File: src/rtl/darkroom_pkg.sv
// Shared constants and FSM encoding for the lighthouse frame-to-SPI scheduler.
// Latency: n/a (types and constants only).
// Backpressure: n/a.
package darkroom_pkg;

    localparam int FRAME_WIDTH       = 256;
    localparam int BYTES_PER_FRAME   = 32;
    localparam int SENSORS_PER_FRAME = 8;
    localparam int MAX_FRAMES        = 16;

    typedef enum logic [2:0] {
        ST_IDLE     = 3'd0,
        ST_SELECT   = 3'd1,
        ST_LATCH    = 3'd2,
        ST_SEND     = 3'd3,
        ST_WAIT_ACK = 3'd4,
        ST_WAIT_REQ = 3'd5,
        ST_WAIT_END = 3'd6,
        ST_GAP      = 3'd7
    } state_t;

endpackage

File: src/rtl/darkroom_rr_arbiter.sv
// Round-robin pick: first requesting frame strictly after ptr_i, wrapping.
// Latency: purely combinational.
// Backpressure: none; the caller samples the grant when it is ready to use it.
// Ports: req_i (pending vector), ptr_i (last served index),
//        grant_o (one-hot), idx_o (binary index), any_o (some request present).
module darkroom_rr_arbiter #(
    parameter int N = 1
) (
    input  logic [N-1:0] req_i,
    input  logic [3:0]   ptr_i,
    output logic [N-1:0] grant_o,
    output logic [3:0]   idx_o,
    output logic         any_o
);

    always_comb begin
        int j;
        j       = 0;
        grant_o = '0;
        idx_o   = '0;
        any_o   = 1'b0;
        // Scan ptr+1 .. ptr+N so the last-served frame gets lowest priority.
        for (int i = 1; i <= N; i++) begin
            j = (int'(ptr_i) + i) % N;
            if (!any_o && req_i[j]) begin
                any_o      = 1'b1;
                grant_o[j] = 1'b1;
                idx_o      = 4'(j);
            end
        end
    end

endmodule

File: src/rtl/darkroom_spi_scheduler.sv
// Streams 256-bit sensor frames, picked round-robin from pending flags, into a byte SPI master.
// Latency: pending set -> wren_o high in 3 clocks from IDLE; then one byte per wr_ack_i.
// Backpressure: holds wren_o/byte_o until wr_ack_i, waits for di_req_i between bytes.
// Ports: sync_i/trigger_i mark frames pending; frame_sel_o/frame_i fetch frame data;
//        byte_o/wren_o/di_req_i/wr_ack_i/ss_n_i talk to the SPI master;
//        busy_o, frames_sent_o, overrun_o, timeout_o report status (clear_i clears stickies).
module darkroom_spi_scheduler
    import darkroom_pkg::*;
#(
    parameter int NUMBER_OF_SENSORS = 8,
    parameter int GAP_CYCLES        = 1023,
    parameter int TIMEOUT_CYCLES    = 65535
) (
    input  logic                         clock,
    input  logic                         reset_n,
    input  logic [NUMBER_OF_SENSORS-1:0] sync_i,
    input  logic                         trigger_i,
    input  logic                         clear_i,
    output logic [3:0]                   frame_sel_o,
    input  logic [255:0]                 frame_i,
    output logic [7:0]                   byte_o,
    output logic                         wren_o,
    input  logic                         di_req_i,
    input  logic                         wr_ack_i,
    input  logic                         ss_n_i,
    output logic                         busy_o,
    output logic [15:0]                  frames_sent_o,
    output logic                         overrun_o,
    output logic                         timeout_o
);

    localparam int NUM_FRAMES = (NUMBER_OF_SENSORS + SENSORS_PER_FRAME - 1) / SENSORS_PER_FRAME;
    localparam int SYNC_PAD   = NUM_FRAMES * SENSORS_PER_FRAME;

    state_t                 state_q, state_d;
    logic [NUM_FRAMES-1:0]  pending_q, pending_d;
    logic [NUM_FRAMES-1:0]  sel_oh_q, sel_oh_d;
    logic [NUM_FRAMES-1:0]  sync_hit, set_vec, clr_vec, grant;
    logic [3:0]             sel_q, sel_d, rr_q, rr_d, grant_idx;
    logic                   grant_any;
    logic [FRAME_WIDTH-1:0] shadow_q, shadow_d;
    logic [4:0]             k_q, k_d;
    logic [15:0]            cnt_q, cnt_d, sent_q, sent_d;
    logic                   ss_prev_q;
    logic                   overrun_q, overrun_d, timeout_q, timeout_d;
    logic [SYNC_PAD-1:0]    sync_pad;

    // Partial last frame: unused sensor slots read as zero.
    assign sync_pad = SYNC_PAD'(sync_i);

    // Pending bookkeeping: set wins over the LATCH-cycle clear.
    always_comb begin
        sync_hit = '0;
        for (int f = 0; f < NUM_FRAMES; f++) begin
            sync_hit[f] = |sync_pad[f*SENSORS_PER_FRAME +: SENSORS_PER_FRAME];
        end
        set_vec   = sync_hit | {NUM_FRAMES{trigger_i}};
        clr_vec   = (state_q == ST_LATCH) ? sel_oh_q : '0;
        pending_d = (pending_q & ~clr_vec) | set_vec;
        // A frame being latched this cycle is not an overrun: the new sync re-arms it.
        overrun_d = (overrun_q & ~clear_i) | (|(sync_hit & pending_q & ~clr_vec));
    end

    darkroom_rr_arbiter #(.N(NUM_FRAMES)) u_arb (
        .req_i   (pending_q),
        .ptr_i   (rr_q),
        .grant_o (grant),
        .idx_o   (grant_idx),
        .any_o   (grant_any)
    );

    always_comb begin
        state_d   = state_q;
        sel_d     = sel_q;
        sel_oh_d  = sel_oh_q;
        rr_d      = rr_q;
        shadow_d  = shadow_q;
        k_d       = k_q;
        cnt_d     = cnt_q;
        sent_d    = sent_q;
        timeout_d = timeout_q & ~clear_i;
        wren_o    = 1'b0;
        byte_o    = 8'h00;
        busy_o    = (state_q != ST_IDLE);
        case (state_q)
            ST_IDLE: begin
                if (grant_any) begin
                    sel_d    = grant_idx;
                    sel_oh_d = grant;
                    state_d  = ST_SELECT;
                end
            end
            // frame_sel_o changed on entry; give the owner's mux a cycle to settle.
            ST_SELECT: state_d = ST_LATCH;
            ST_LATCH: begin
                shadow_d = frame_i;
                rr_d     = sel_q;
                k_d      = '0;
                state_d  = ST_SEND;
            end
            ST_SEND: begin
                wren_o  = 1'b1;
                byte_o  = shadow_q[k_q*8 +: 8];
                state_d = ST_WAIT_ACK;
            end
            ST_WAIT_ACK: begin
                wren_o = 1'b1;
                byte_o = shadow_q[k_q*8 +: 8];
                if (wr_ack_i) begin
                    if (k_q == 5'(BYTES_PER_FRAME - 1)) begin
                        cnt_d   = '0;
                        state_d = ST_WAIT_END;
                    end else begin
                        k_d     = k_q + 5'd1;
                        state_d = ST_WAIT_REQ;
                    end
                end
            end
            ST_WAIT_REQ: begin
                if (di_req_i) state_d = ST_SEND;
            end
            ST_WAIT_END: begin
                if (!ss_prev_q && ss_n_i) begin
                    sent_d  = sent_q + 16'd1;
                    cnt_d   = '0;
                    state_d = ST_GAP;
                end else if (cnt_q == 16'(TIMEOUT_CYCLES - 1)) begin
                    timeout_d = 1'b1;
                    cnt_d     = '0;
                    state_d   = ST_GAP;
                end else begin
                    cnt_d = cnt_q + 16'd1;
                end
            end
            ST_GAP: begin
                if (cnt_q == 16'(GAP_CYCLES - 1)) state_d = ST_IDLE;
                else                              cnt_d   = cnt_q + 16'd1;
            end
            default: state_d = ST_IDLE;
        endcase
    end

    always_ff @(posedge clock or negedge reset_n) begin
        if (!reset_n) begin
            state_q   <= ST_IDLE;
            pending_q <= '0;
            sel_q     <= '0;
            sel_oh_q  <= '0;
            rr_q      <= '0;
            shadow_q  <= '0;
            k_q       <= '0;
            cnt_q     <= '0;
            sent_q    <= '0;
            ss_prev_q <= 1'b1;
            overrun_q <= 1'b0;
            timeout_q <= 1'b0;
        end else begin
            state_q   <= state_d;
            pending_q <= pending_d;
            sel_q     <= sel_d;
            sel_oh_q  <= sel_oh_d;
            rr_q      <= rr_d;
            shadow_q  <= shadow_d;
            k_q       <= k_d;
            cnt_q     <= cnt_d;
            sent_q    <= sent_d;
            ss_prev_q <= ss_n_i;
            overrun_q <= overrun_d;
            timeout_q <= timeout_d;
        end
    end

    assign frame_sel_o   = sel_q;
    assign frames_sent_o = sent_q;
    assign overrun_o     = overrun_q;
    assign timeout_o     = timeout_q;

endmodule

File: config.mk
export PLATFORM = ihp-sg13g2
export DESIGN_NAME = darkroom_spi_scheduler
export DESIGN_NICKNAME = d
export VERILOG_FILES = /design/src/rtl/darkroom_pkg.sv /design/src/rtl/darkroom_rr_arbiter.sv /design/src/rtl/darkroom_spi_scheduler.sv
export SDC_FILE = /design/constraint.sdc
export NUM_CORES = 1
export LEC_CHECK = 0
export ABC_AREA = 1
export ABC_CLOCK_PERIOD_IN_PS = 1600
export BUFFER_PORTS_ARGS = -buffer_cell sg13g2_buf_2
export CORE_MARGIN = 24
export CORE_UTILIZATION = 50
export DETAILED_ROUTE_END_ITERATION = 8
export PLACE_DENSITY = 0.78
export RECOVER_POWER = 25
export SYNTH_ARGS = -nofsm -noshare
export SYNTH_HDL_FRONTEND = slang
export SYNTH_SLANG_ARGS = --single-unit
File: constraint.sdc
create_clock -name clock -period 1.6 [get_ports clock]
set_clock_uncertainty 0.05 [all_clocks]
set_input_delay 0.08 -clock clock [delete_from_list [all_inputs] [get_ports clock]]
set_output_delay 0.08 -clock clock [all_outputs]
set_load 0.01 [all_outputs]
* Yosys cells after proc, flatten, opt, wreduce, memory -nomap -nowiden
Cells that the tools add are included.
** Storage, ports and cells
- Bits in registers :: 301
- Output and inout port bits :: 32
- Logic and storage cells :: 79
- Bits of input ports :: 271
** Cells by class
- Shifts and indexed selects :: 1
- Equality and inequality tests :: 18
- Multiplexer cells :: 24
- $add $sub $neg :: 3
- Reduce and logical (&&, ||, !) cells :: 13
- Bitwise operators :: 10
** Operator list (number)
- 256-bit by 9-bit variable part select with 8-bit output :: 1
- 16-bit 2-to-1 mux :: 5
- 16-bit case mux with 3 select lines :: 1
- 16-bit by 1-bit adder with 16-bit output (second input constant) :: 2
- 3-bit case mux with 8 select lines :: 1
- 3-bit 2-to-1 mux :: 6
- 16-bit by 10-bit equality test with 1-bit output (second input constant) :: 1
- 16-bit equality test (second input constant) :: 1
- 2-bit != test (second input constant) :: 7
- 3-bit equality test (second input constant) :: 4
- 5-bit 2-to-1 mux :: 2
- 5-bit case mux with 2 select lines :: 1
- 8-bit 2-to-1 mux :: 1
- 8-bit OR reduction :: 1
- 3-bit by 2-bit equality test with 1-bit output (second input constant) :: 2
- 1-bit 2-to-1 mux :: 6
- 3-bit nonzero test :: 2
- 5-bit by 1-bit adder with 5-bit output (second input constant) :: 1
- 1-bit AND :: 5
- 5-bit equality test (second input constant) :: 1
- 5-bit AND reduction :: 1
- 2-bit AND reduction :: 2
- 4-bit AND reduction :: 1
- 3-bit by 1-bit equality test with 1-bit output (second input constant) :: 1
- other kinds (10) :: 13

* Logic depth before layout (Yosys ltp)
Gate-level depths: netlist of run 1.
- Depth after elaboration :: 5
- Depth in mapped cells :: 14
- Mapped depth without buffers :: 13

* Cells and area by module
From an unflattened synthesis of run 1, not the netlist that was laid out.
** Second synthesis, totals
- Cell total of the unflattened synthesis :: 1452
- Area total of the unflattened synthesis :: 26462.6 um^2
** Modules (own cells, without submodules)
- darkroom_spi_scheduler :: sequential area each 15137.5 um^2, cells an instance 1445, times used 1, area each 26411.8 um^2
- darkroom_rr_arbiter :: sequential area each 0.0 um^2, cells an instance 7, times used 1, area each 50.8 um^2

* Least setup slack after synthesis of run 1
No wires, ideal clock.
- Path type :: reg-to-reg
- From :: reg state_q[0]
- To :: reg sent_q[14], in the netlist frames_sent_o[14]
- Period minus slack after synthesis :: 1.575 ns
- Path slack :: 0.025 ns
- Library setup time :: 0.123 ns
- Path buffers :: 0
- Stages on the path, launching flop included :: 10
- Data arrival time :: 1.401 ns
- Data required time :: 1.427 ns
- Cell sequence :: dfrbpq_1 > inv_8 > nand3_1 > nor2_2 > nand3_1 > nor3_2 > nand4_1 > nor3_2 > nand3_1 > xnor2_1
** On the way
- Word-level cells in the longest chain between the ends :: 2
** Ends and longest elaborated chain
- from (decl) :: RTL line darkroom_spi_scheduler.sv:35 : state_t state_q, state_d;
- from (signal assigned) :: RTL line darkroom_spi_scheduler.sv:158 : state_q <= state_d;
- 3-bit equality test :: RTL line darkroom_spi_scheduler.sv:85 : case (state_q)
- 2-bit AND reduction (no source line)
- to (signal assigned) :: RTL line darkroom_spi_scheduler.sv:166 : sent_q <= sent_d;
- to (decl) :: RTL line darkroom_spi_scheduler.sv:43 : logic [15:0] cnt_q, cnt_d, sent_q, sent_d;
No other way between the ends.
A chain may end at the register's enable or synchronous reset.

* Worst setup path after layout of run 1
- From :: reg k_q[2]
- To :: out byte_o[1]
** On the way
- Word-level cells in the longest chain between the ends :: 2
** Ends and longest elaborated chain
- from (decl) :: RTL line darkroom_spi_scheduler.sv:42 : logic [4:0] k_q, k_d;
- from (signal assigned) :: RTL line darkroom_spi_scheduler.sv:164 : k_q <= k_d;
- 256-bit by 9-bit variable part select with 8-bit output :: RTL line darkroom_spi_scheduler.sv:103, darkroom_spi_scheduler.sv:108
- 8-bit 2-to-1 mux
- to (decl) :: RTL line darkroom_spi_scheduler.sv:21 : output logic [7:0] byte_o,
No other way between the ends.

==> results of run 1 <==
[cell type report]
| type | count | area, um2 |
|---|---|---|
| Tie cell | 4 | 29.0 |
| Clock buffer | 50 | 2050 |
| Fill cell | 1950 | 13600 |
| Timing Repair Buffer | 815 | 9700 |
| Inverter | 132 | 751 |
| Sequential cell | 301 | 14800 |
| Multi-Input combinational cell | 876 | 9570 |
[registers in the layout, indices dropped and copies added, names as in the netlist]
name / cells
frames_sent_o: 16
cnt_q: 16
state_q: 3
sel_oh_q: 1
overrun_o: 1
shadow_q: 256
pending_q: 1
k_q: 5
ss_prev_q: 1
timeout_o: 1
[worst max-delay path: cells and delay by family, from the launching register on]
kind,cells,cell delay [ps]
AO/OA/AOI/OAI,5,500
AND/OR/NAND/NOR,2,340
buffers and inverters,3,300
flip-flops,1,200
[cells in the final DEF, fill, tap and decap left out, types with 14 or more instances in the layout]
master / n
buf_2: 306
nand3_1: 79
nand2b_1: 34
mux2_1: 181
dlygate4sd3_1: 261
nor2_1: 122
dfrbpq_1: 297
nor2b_1: 14
nor3_1: 18
a21oi_1: 169
buf_8: 39
buf_16: 48
inv_1: 126
buf_1: 199
nand2_1: 63
o21ai_1: 108
a22oi_1: 22
[final timing paths]
kind / start / end / slack, ps / cells after the start
worst max-delay path: k_q[2]$_DFFE_PN0P_ / byte_o[1] / -180 / 10
worst min-delay path: di_req_i / state_q[1]$_DFFE_PN0P_ / 70 / 4
worst max register to register: state_q[1]$_DFFE_PN0P_ / frames_sent_o[14]$_DFFE_PN0P_ / -40 / 8
worst min register to register: frames_sent_o[15]$_DFFE_PN0P_ / frames_sent_o[15]$_DFFE_PN0P_ / 240 / 1
max in group asynchronous: reset_n / shadow_q[61]$_DFFE_PN0P_ / 250 / 5
min in group asynchronous: reset_n / shadow_q[228]$_DFFE_PN0P_ / 360 / 2
[layer usage]
metal   global-route usage, %  vias up
Metal1                      -     6566
Metal2                   32.2     6651
Metal3                   18.6      740
Metal4                   2.51       12
Metal5                      0        -
[report_power, final]
group	total, W	internal [W]	switching, W
registers	0.0161	0.0149	0.00128
clock network	0.00636	0.00408	0.00228
logic	0.00870	0.00444	0.00426
[what timing repair did]
| item | 4_1_cts | 5_1_grt |
|---|---|---|
| endpoints found under the setup margin | 8 | 23 |
| resized for setup | 77 | 50 |
| setup buffers | 4 | 22 |
| cloned | 0 | 0 |
| hold endpoints to repair | 262 | 0 |
| pin swaps | 16 | 28 |
| hold buffers | 261 | 0 |
[per-stage QoR]
step	hold slack, ps	power (W)	instance area (um2)
2_1_floorplan	80.8	0.0206	25600
3_3_place_gp	151	0.0231	29600
3_5_place_dp	157	0.0234	29600
4_1_cts	3.42	0.0303	36300
5_1_grt	61.7	0.0324	36900
6_report	67.3	0.0312	36900
[kinds of logic after synthesis]
logic type                after synthesis  synth area share, %
and+or+nand+nor                       363                 11.8
AOI/OAI and AO/OA                     321                 11.8
DFF                                   301                 57.6
buffers and inverters                 223                 5.45
muxes                                 181                 12.8
xor gates and xnor gates               11                0.623
other                                   1               0.0283
==> results_dict.tcl, run 1 <==
set metrics [dict create \
    setup_violations 16 \
    initial_utilization_pct 50.8 \
    period_needed_ps 1780 \
    rows 59 \
    critical_path_arrival_ps 1650 \
    hold_viol 0 \
    fmax_ghz 0.563 \
    place_hpwl_mm 51.1 \
    wl_metal2_mm 38.1 \
    placed_cells 1841 \
    grt_pass1_wl_mm 111 \
    tritoncts "done" \
    worst_pin_slew_ps 290 \
    required_ps 1470 \
    fp.dieArea_um2 75300 \
    ant_nets 0 \
    yosysMostFrequentCell "dfrbpq_1" \
    critical_path.max_fanout 8 \
    nNetsFinal 2448 \
    worstSetupPathType "flop to primary output" \
    cts_max_level 3 \
    vias_per_cell 6.41 \
    drtIter0Drc 1014 \
    grt_max_degree 9 \
    p_leak_nw 1240 \
    cts.clk_slew.worst_paths_ps 30 \
    dr.pass1.iters 5 \
    synth-main-ff-cell "dfrbpq_1" \
    diodes 0 \
    min_path_type "input port to flop" \
    violations "negative setup slack" \
    slew_viol_final 0 \
    wl_mm 76.8 \
    synth_top_area_cell "dfrbpq_1" \
    synthTopCellsByCount "301 x dfrbpq_1, 181 x mux2_1, 178 x a21oi_1" \
    setup_tns_ps -1150 \
    fin_cells 2178 \
    clk_latency_ps 310 \
    wl_per_cell_um 35.3 \
    highest_layer "Metal5" \
    io_buffers 298 \
    cts.sinks 301 \
    outcome "finished, violations left" \
    start_kind "flop" \
    relSlewSlack_pct 88.4 \
    antenna_found_initial 0 \
    power_density_nw_per_um2 846 \
    crit_slowest_cell "nand3b_1" \
    netlist_instances 1401 \
    yosysSeqAreaShare_pct 57.6 \
    route.vias.total 14000 \
    syn_avg_cell_area_um2 18.3 \
    min_period_over_period_pct 111 \
    routabilityCongestion 0.577 \
    drc 0 \
    fanout_violations 0 \
    cap_violations 0 \
    wl_metal4_mm 7.43 \
    io-pin-count 303 \
    dp_slack_ps 45.2 \
    die_y_um 274 \
    crit_path_end_kind "primary output" \
    num_tap_cells 0 \
    yosys.area.top_type_share_pct 57.6 \
    setup_slack_ps -176 \
    grt_usage_pct 12.9 \
    grt-ovfl-total 0 \
    yosysWarnings 1 \
    cp_slowest_stage_delay_ps 230 \
    grt_pass1_vias 14200 \
    core-area_um2 50400 \
    cts_buffer_depth 3 \
    synth.distinct_cells 29 \
    synth.ff_latch_count 301 \
    rsz0062_at_grt "true" \
    netlist_area_um2 25600 \
    path_cells "buf_8 -> buf_8 -> o21ai_1 -> a21oi_1 -> o21ai_1 -> a21oi_1 -> nand3b_1 -> nand2_1 -> a21oi_2 -> buf_2" \
    post-route-util_pct 73.1 \
    die_w_um 274 \
    root_buffer "buf_8" \
    netlist_top_cells_area "dfrbpq_1 58%, mux2_1 13%, a21oi_1 6.3%, o21ai_1 3.8%, nor2_1 3.5%" \
    dr_wl_metal3_mm 31.3 \
    cts_buffers 47 \
    vdd_drop_max_uv 12100 \
    area_delta_synth_final_pct 43.8 \
    drive_gt1_share_pct 20.1 \
]
(Power assumes the default switching activity.)
==> inputs of run 2 (changes only) <==
==> constraint.sdc (replaced) <==
create_clock -name clock -period 1.6 [get_ports clock]
set_clock_uncertainty 0.05 [all_clocks]
set_input_delay 0.16 -clock clock [delete_from_list [all_inputs] [get_ports clock]]
set_output_delay 0.16 -clock clock [all_outputs]
set_load 0.01 [all_outputs]
==> run 2 against run 1 <==
  * The flow still finishes with violations (negative setup slack)
  * Sequential power is essentially flat
  * Worst setup slack worse by 88 ps
  * Largest cell class unchanged
  * Count of clock-buffer cells in the layout is the same
  * Combinational power down 0.8%
  * Global-route usage is essentially flat
==> results_dict.tcl, run 2 (synthesis results as in run 1) <==
set metrics [dict create \
    grt-ovfl-total 0 \
    fmax_ghz 0.537 \
    fin_cells 2174 \
    wl_mm 78.0 \
    tritoncts "done" \
    cts_buffers 47 \
    route.vias.total 14100 \
    cts.clk_slew.worst_paths_ps 30 \
    ant_nets 0 \
    p_leak_nw 1240 \
    die_w_um 274 \
    vias_per_cell 6.49 \
    rows 59 \
    setup_violations 9 \
    fanout_violations 0 \
    cap_violations 0 \
    drive_gt1_share_pct 22.3 \
    wl_per_cell_um 35.9 \
    regMostFlops "shadow_q" \
    cts_buffer_depth 3 \
    hold_slack_ps 18.8 \
    period_needed_ps 1860 \
    grt_pass1_wl_mm 110 \
    initial_utilization_pct 50.8 \
    busiest_layer "Metal2" \
    grt_usage_pct 12.9 \
    regToRegSetupSlack_ps -20 \
    required_ps 1390 \
    worst_pin_slew_ps 329 \
    rsz0062_at_grt "true" \
    io_buffers 298 \
    min_period_over_period_pct 116 \
    r2r_end "frames_sent_o[15]$_DFFE_PN0P_" \
    outcome "finished, violations left" \
    clk_latency_ps 300 \
    hold_viol 0 \
    routabilityCongestion 0.577 \
    cp-endpoint "byte_o[4]" \
    metal2_usage_pct 31.3 \
    largest_reg_flops 256 \
    antenna_found_initial 0 \
    critical_path_arrival_ps 1650 \
    stdcell_area_um2 36800 \
    grt_max_degree 9 \
    vdd_drop_max_uv 31000 \
    place_hpwl_mm 52.1 \
    critical_path.max_fanout 6 \
    dr.pass1.iters 5 \
    violations "negative setup slack" \
    fp.dieArea_um2 75300 \
    setup_slack_ps -263 \
    cts_max_level 3 \
    nNetsFinal 2444 \
    core-area_um2 50400 \
    dpl-instance-area_um2 29800 \
    grtUsagemetal4_pct 3.04 \
    area_delta_synth_final_pct 43.5 \
    diodes 0 \
    final_common_cell "buf_2" \
    reg2reg_from "frames_sent_o[0]$_DFFE_PN0P_" \
    crit_path_end_kind "primary output" \
    placed_cells 1847 \
    die_y_um 274 \
    drc 0 \
    min_path_type "input port to flop" \
    num_tap_cells 0 \
    root_buffer "buf_8" \
    io-pin-count 303 \
    slew_viol_final 0 \
    layout_common_cells "335 x buf_2, 297 x dfrbpq_1, 253 x dlygate4sd3_1, 181 x mux2_1, 175 x buf_1" \
    r2r_cells 9 \
    drtIter0Drc 1188 \
    crit_start "k_q[0]$_DFFE_PN0P_" \
    relSlewSlack_pct 86.9 \
    use_metal3_pct 18.8 \
    worstSetupPathType "flop to primary output" \
    power_density_nw_per_um2 848 \
    cts.sinks 301 \
    grt_pass1_vias 14100 \
    start_kind "flop" \
]
==> run 2: cell types whose count changed in the layout (fill, tap and decap cells not counted), sizes merged <==
cell         change
dlygate4sd3      -8
buf              +4
==> run 2: area by class of cell <==
type | count | area [um2]
fillers | 1950 | 13700
repair buffers | 811 | 9550
multi-input cells | 876 | 9640
inverters | 132 | 746
flip-flops and latches | 301 | 14800
clock buffers | 50 | 2050
tie cells | 4 | 29.0
==> run 2: worst min path at each step <==
stage	start	end	slack [ps]	cells after the start
5_1_grt	frame_i[207]	shadow_q[207]$_DFFE_PN0P_	3	2
3_3_place_gp	sel_oh_q$_DFFE_PN0P_	sel_oh_q$_DFFE_PN0P_	220	2
3_5_place_dp	frames_sent_o[15]$_DFFE_PN0P_	frames_sent_o[15]$_DFFE_PN0P_	220	1
2_1_floorplan	ss_n_i	ss_prev_q$_DFF_PN1_	160	1
6_report	frame_i[24]	shadow_q[24]$_DFFE_PN0P_	20	3
4_1_cts	frame_i[207]	shadow_q[207]$_DFFE_PN0P_	0.1	2
==> run 2: critical path, stage by stage, from the launching register on <==
cell      delay [ps]
dfrbpq_2         220
nand2_2           80
inv_2             60
buf_8             90
buf_16            80
buf_16            70
a221oi_1         210
a22oi_1          170
o21ai_1          160
a21oi_2          110
buf_8            110
==> run 2: stage by stage <==
stage                     worst slack [ps]  power [W]  util (%)  TNS, ps
after detailed placement              13.3     0.0234      59.0        0
after global placement                29.3     0.0232      59.0        0
after global routing                  -365     0.0323      72.9    -2850
final                                 -263     0.0312      72.9    -1610
after CTS                             -175     0.0303      71.9    -1320
after floorplan                       25.4     0.0206         -        0
==> run 2: metal layers <==
layer / part of all wire (%) / wire (um) / up-vias
Metal5: 0.15 / 114 / -
Metal2: 48 / 37300 / 6691
Metal4: 11 / 8680 / 18
Metal3: 41 / 32000 / 852
Metal1: - / - / 6559
==> run 2: timing repair <==
item,in CTS,in global routing
hold endpoints to repair,247,6
resized for setup,60,68
setup endpoints to repair,8,24
hold buffers,247,6
setup buffers,11,14
pin swaps,21,41
==> run 2: power breakdown <==
| group | internal (W) | switching [W] | total, W |
|---|---|---|---|
| Combinational | 0.00432 | 0.00431 | 0.00863 |
| Clock | 0.00408 | 0.00227 | 0.00635 |
| Sequential | 0.0149 | 0.00134 | 0.0162 |
==> inputs of run 3 (changes only) <==
ABC_CLOCK_PERIOD_IN_PS = 1900   (was 1600)
PLACE_DENSITY = 0.75   (was 0.78)
clock period = 1.9 ns   (was 1.6 ns; I/O delays follow)
==> run 3 against run 2 <==
  * Largest cell class unchanged
  * Count of clock-buffer cells in the layout unchanged
  * Core utilization decreased by 7.9 points
  * The run now ends clean
  * Register-to-register slack improved by 190 ps
  * Non-clock buffer count decreased by 229
  * First-iteration DRC count decreased by 36%
  * Hold slack improved by 7.7 ps
  * Flip-flop and latch count unchanged
==> results_dict.tcl, run 3 (synthesis results as in run 1) <==
set metrics [dict create \
    regToRegSetupSlack_ps 170 \
    power_density_nw_per_um2 767 \
    fmax_ghz 0.557 \
    grt_pass1_wl_mm 93.0 \
    grt-ovfl-total 0 \
    dp_slack_ps 139 \
    fp.dieArea_um2 75300 \
    cts_buffers 47 \
    io-pin-count 303 \
    num_tap_cells 0 \
    antenna_found_initial 0 \
    start_kind "flop" \
    fillCellCount 2394 \
    routabilityCongestion 0.565 \
    die_y_um 274 \
    nNetsFinal 2215 \
    initial_utilization_pct 50.8 \
    final_common_cell "buf_2" \
    drtIter0Drc 756 \
    total_power_w 0.0252 \
    cap_violations 0 \
    min_from "frame_i[145]" \
    grt_max_degree 9 \
    regMostFlops "shadow_q" \
    cts.clk_slew.worst_paths_ps 30 \
    required_ps 1660 \
    clk_latency_ps 300 \
    die_w_um 274 \
    place_hpwl_mm 51.7 \
    min_path_type "input port to flop" \
    wl_metal4_mm 2.33 \
    vdd_drop_max_uv 31500 \
    area_delta_synth_final_pct 28.0 \
    critical_path_arrival_ps 1550 \
    hold_path_depth 3 \
    root_buffer "buf_8" \
    drc 0 \
    ant_nets 0 \
    relSlewSlack_pct 84.7 \
    fanout_violations 0 \
    stdcell_area_um2 32800 \
    cts_max_level 3 \
    drive_gt1_share_pct 22.0 \
    setup_violations 0 \
    p_leak_nw 1360 \
    regArea_um2 14800 \
    wl_per_cell_um 32.9 \
    dpl-instance-area_um2 29300 \
    worst_pin_slew_ps 384 \
    highest_layer "Metal5" \
    layout_common_cells "330 x buf_2, 298 x dfrbpq_1, 181 x mux2_1, 176 x a21oi_1, 162 x buf_1" \
    dr_wl_metal3_mm 29.4 \
    multiInputGateArea_um2 9500 \
    min_period_over_period_pct 94.5 \
    grt_pass1_vias 12500 \
    grt_usage_pct 10.7 \
    wl_mm 64.0 \
    worstSetupPathType "flop to primary output" \
    core-area_um2 50400 \
    rows 59 \
    io_buffers 298 \
    outcome "finished, final reports clean" \
    diodes 0 \
    vias_per_cell 6.19 \
    period_needed_ps 1790 \
    critical_path.max_fanout 7 \
    reg2reg_from "state_q[0]$_DFFE_PN0P_" \
    wl_metal2_mm 32.3 \
    slew_viol_final 0 \
    tritoncts "done" \
    hold_viol 0 \
    r2r_end "frames_sent_o[14]$_DFFE_PN0P_" \
    rsz0062_at_grt "true" \
    r2r_cells 9 \
    route.vias.total 12000 \
    largest_reg_flops 256 \
    dr.pass1.iters 4 \
    hold_end "shadow_q[145]$_DFFE_PN0P_" \
    setup_slack_ps 105 \
    cts.sinks 301 \
    cts_buffer_depth 3 \
    setup_tns_ps 0 \
    crit_path_end_kind "primary output" \
]
==> run 3: changes by cell type in the layout (fill, tap and decap cells not counted), sizes merged <==
| cell | previous run | this run |
|---|---|---|
| buf | 608 | 568 |
| dlygate4sd3 | 253 | 64 |
==> run 3: timing repair <==
action                                  CTS  global route
endpoints found under the hold margin    25            39
resized for setup                        44            44
setup buffers                             0             8
pin swaps                                 4            13
endpoints found under the setup margin    8            15
hold buffers                             25            39
==> run 3: worst max-delay path: stages, from the launching register on <==
cell and delay, ps:
dfrbpq_2 210, buf_8 100, buf_2 110, o21ai_1 170, a21oi_2 70, o21ai_1 100
a21oi_1 80, nand3b_1 180, nand2_2 80, a21oi_1 40, buf_2 110
==> run 3: worst max path at each step <==
stage	startpoint	end
global placement	k_q[0]$_DFFE_PN0P_	byte_o[7]
global route	k_q[0]$_DFFE_PN0P_	byte_o[7]
CTS	k_q[2]$_DFFE_PN0P_	byte_o[5]
detailed placement	k_q[0]$_DFFE_PN0P_	byte_o[7]
finish	k_q[2]$_DFFE_PN0P_	byte_o[4]
floorplan	state_q[0]$_DFFE_PN0P_	frames_sent_o[14]$_DFFE_PN0P_
==> run 3: per-layer routing <==
layer	up-vias	GRT usage, %
Metal1	6105	-
Metal2	5619	25.5
Metal3	311	17.7
Metal4	5	0.497
Metal5	-	0
==> run 3: final cells by class <==
cell class                      count  share of cell area, %
Tie cell                            4                 0.0885
Multi-Input combinational cell    876                   29.0
Timing Repair Buffer              582                   17.4
Sequential cell                   301                   45.0
Inverter                          132                   2.30
Clock buffer                       50                   6.25
==> run 3: per-stage QoR <==
step,instances,hold slack [ps],utilization [%]
after floorplan,1404,191,-
after global placement,1823,220,58.2
after detailed placement,1823,229,58.2
after CTS,1898,0.616,63.4
after global routing,1945,-2.49,65.1
final,1945,26.6,65.1
==> run 3: power by group <==
part | switching, W | internal, W | total [W]
sequential | 0.000986 | 0.0125 | 0.0135
combinational | 0.00316 | 0.00325 | 0.00641
clock | 0.00182 | 0.00343 | 0.00526
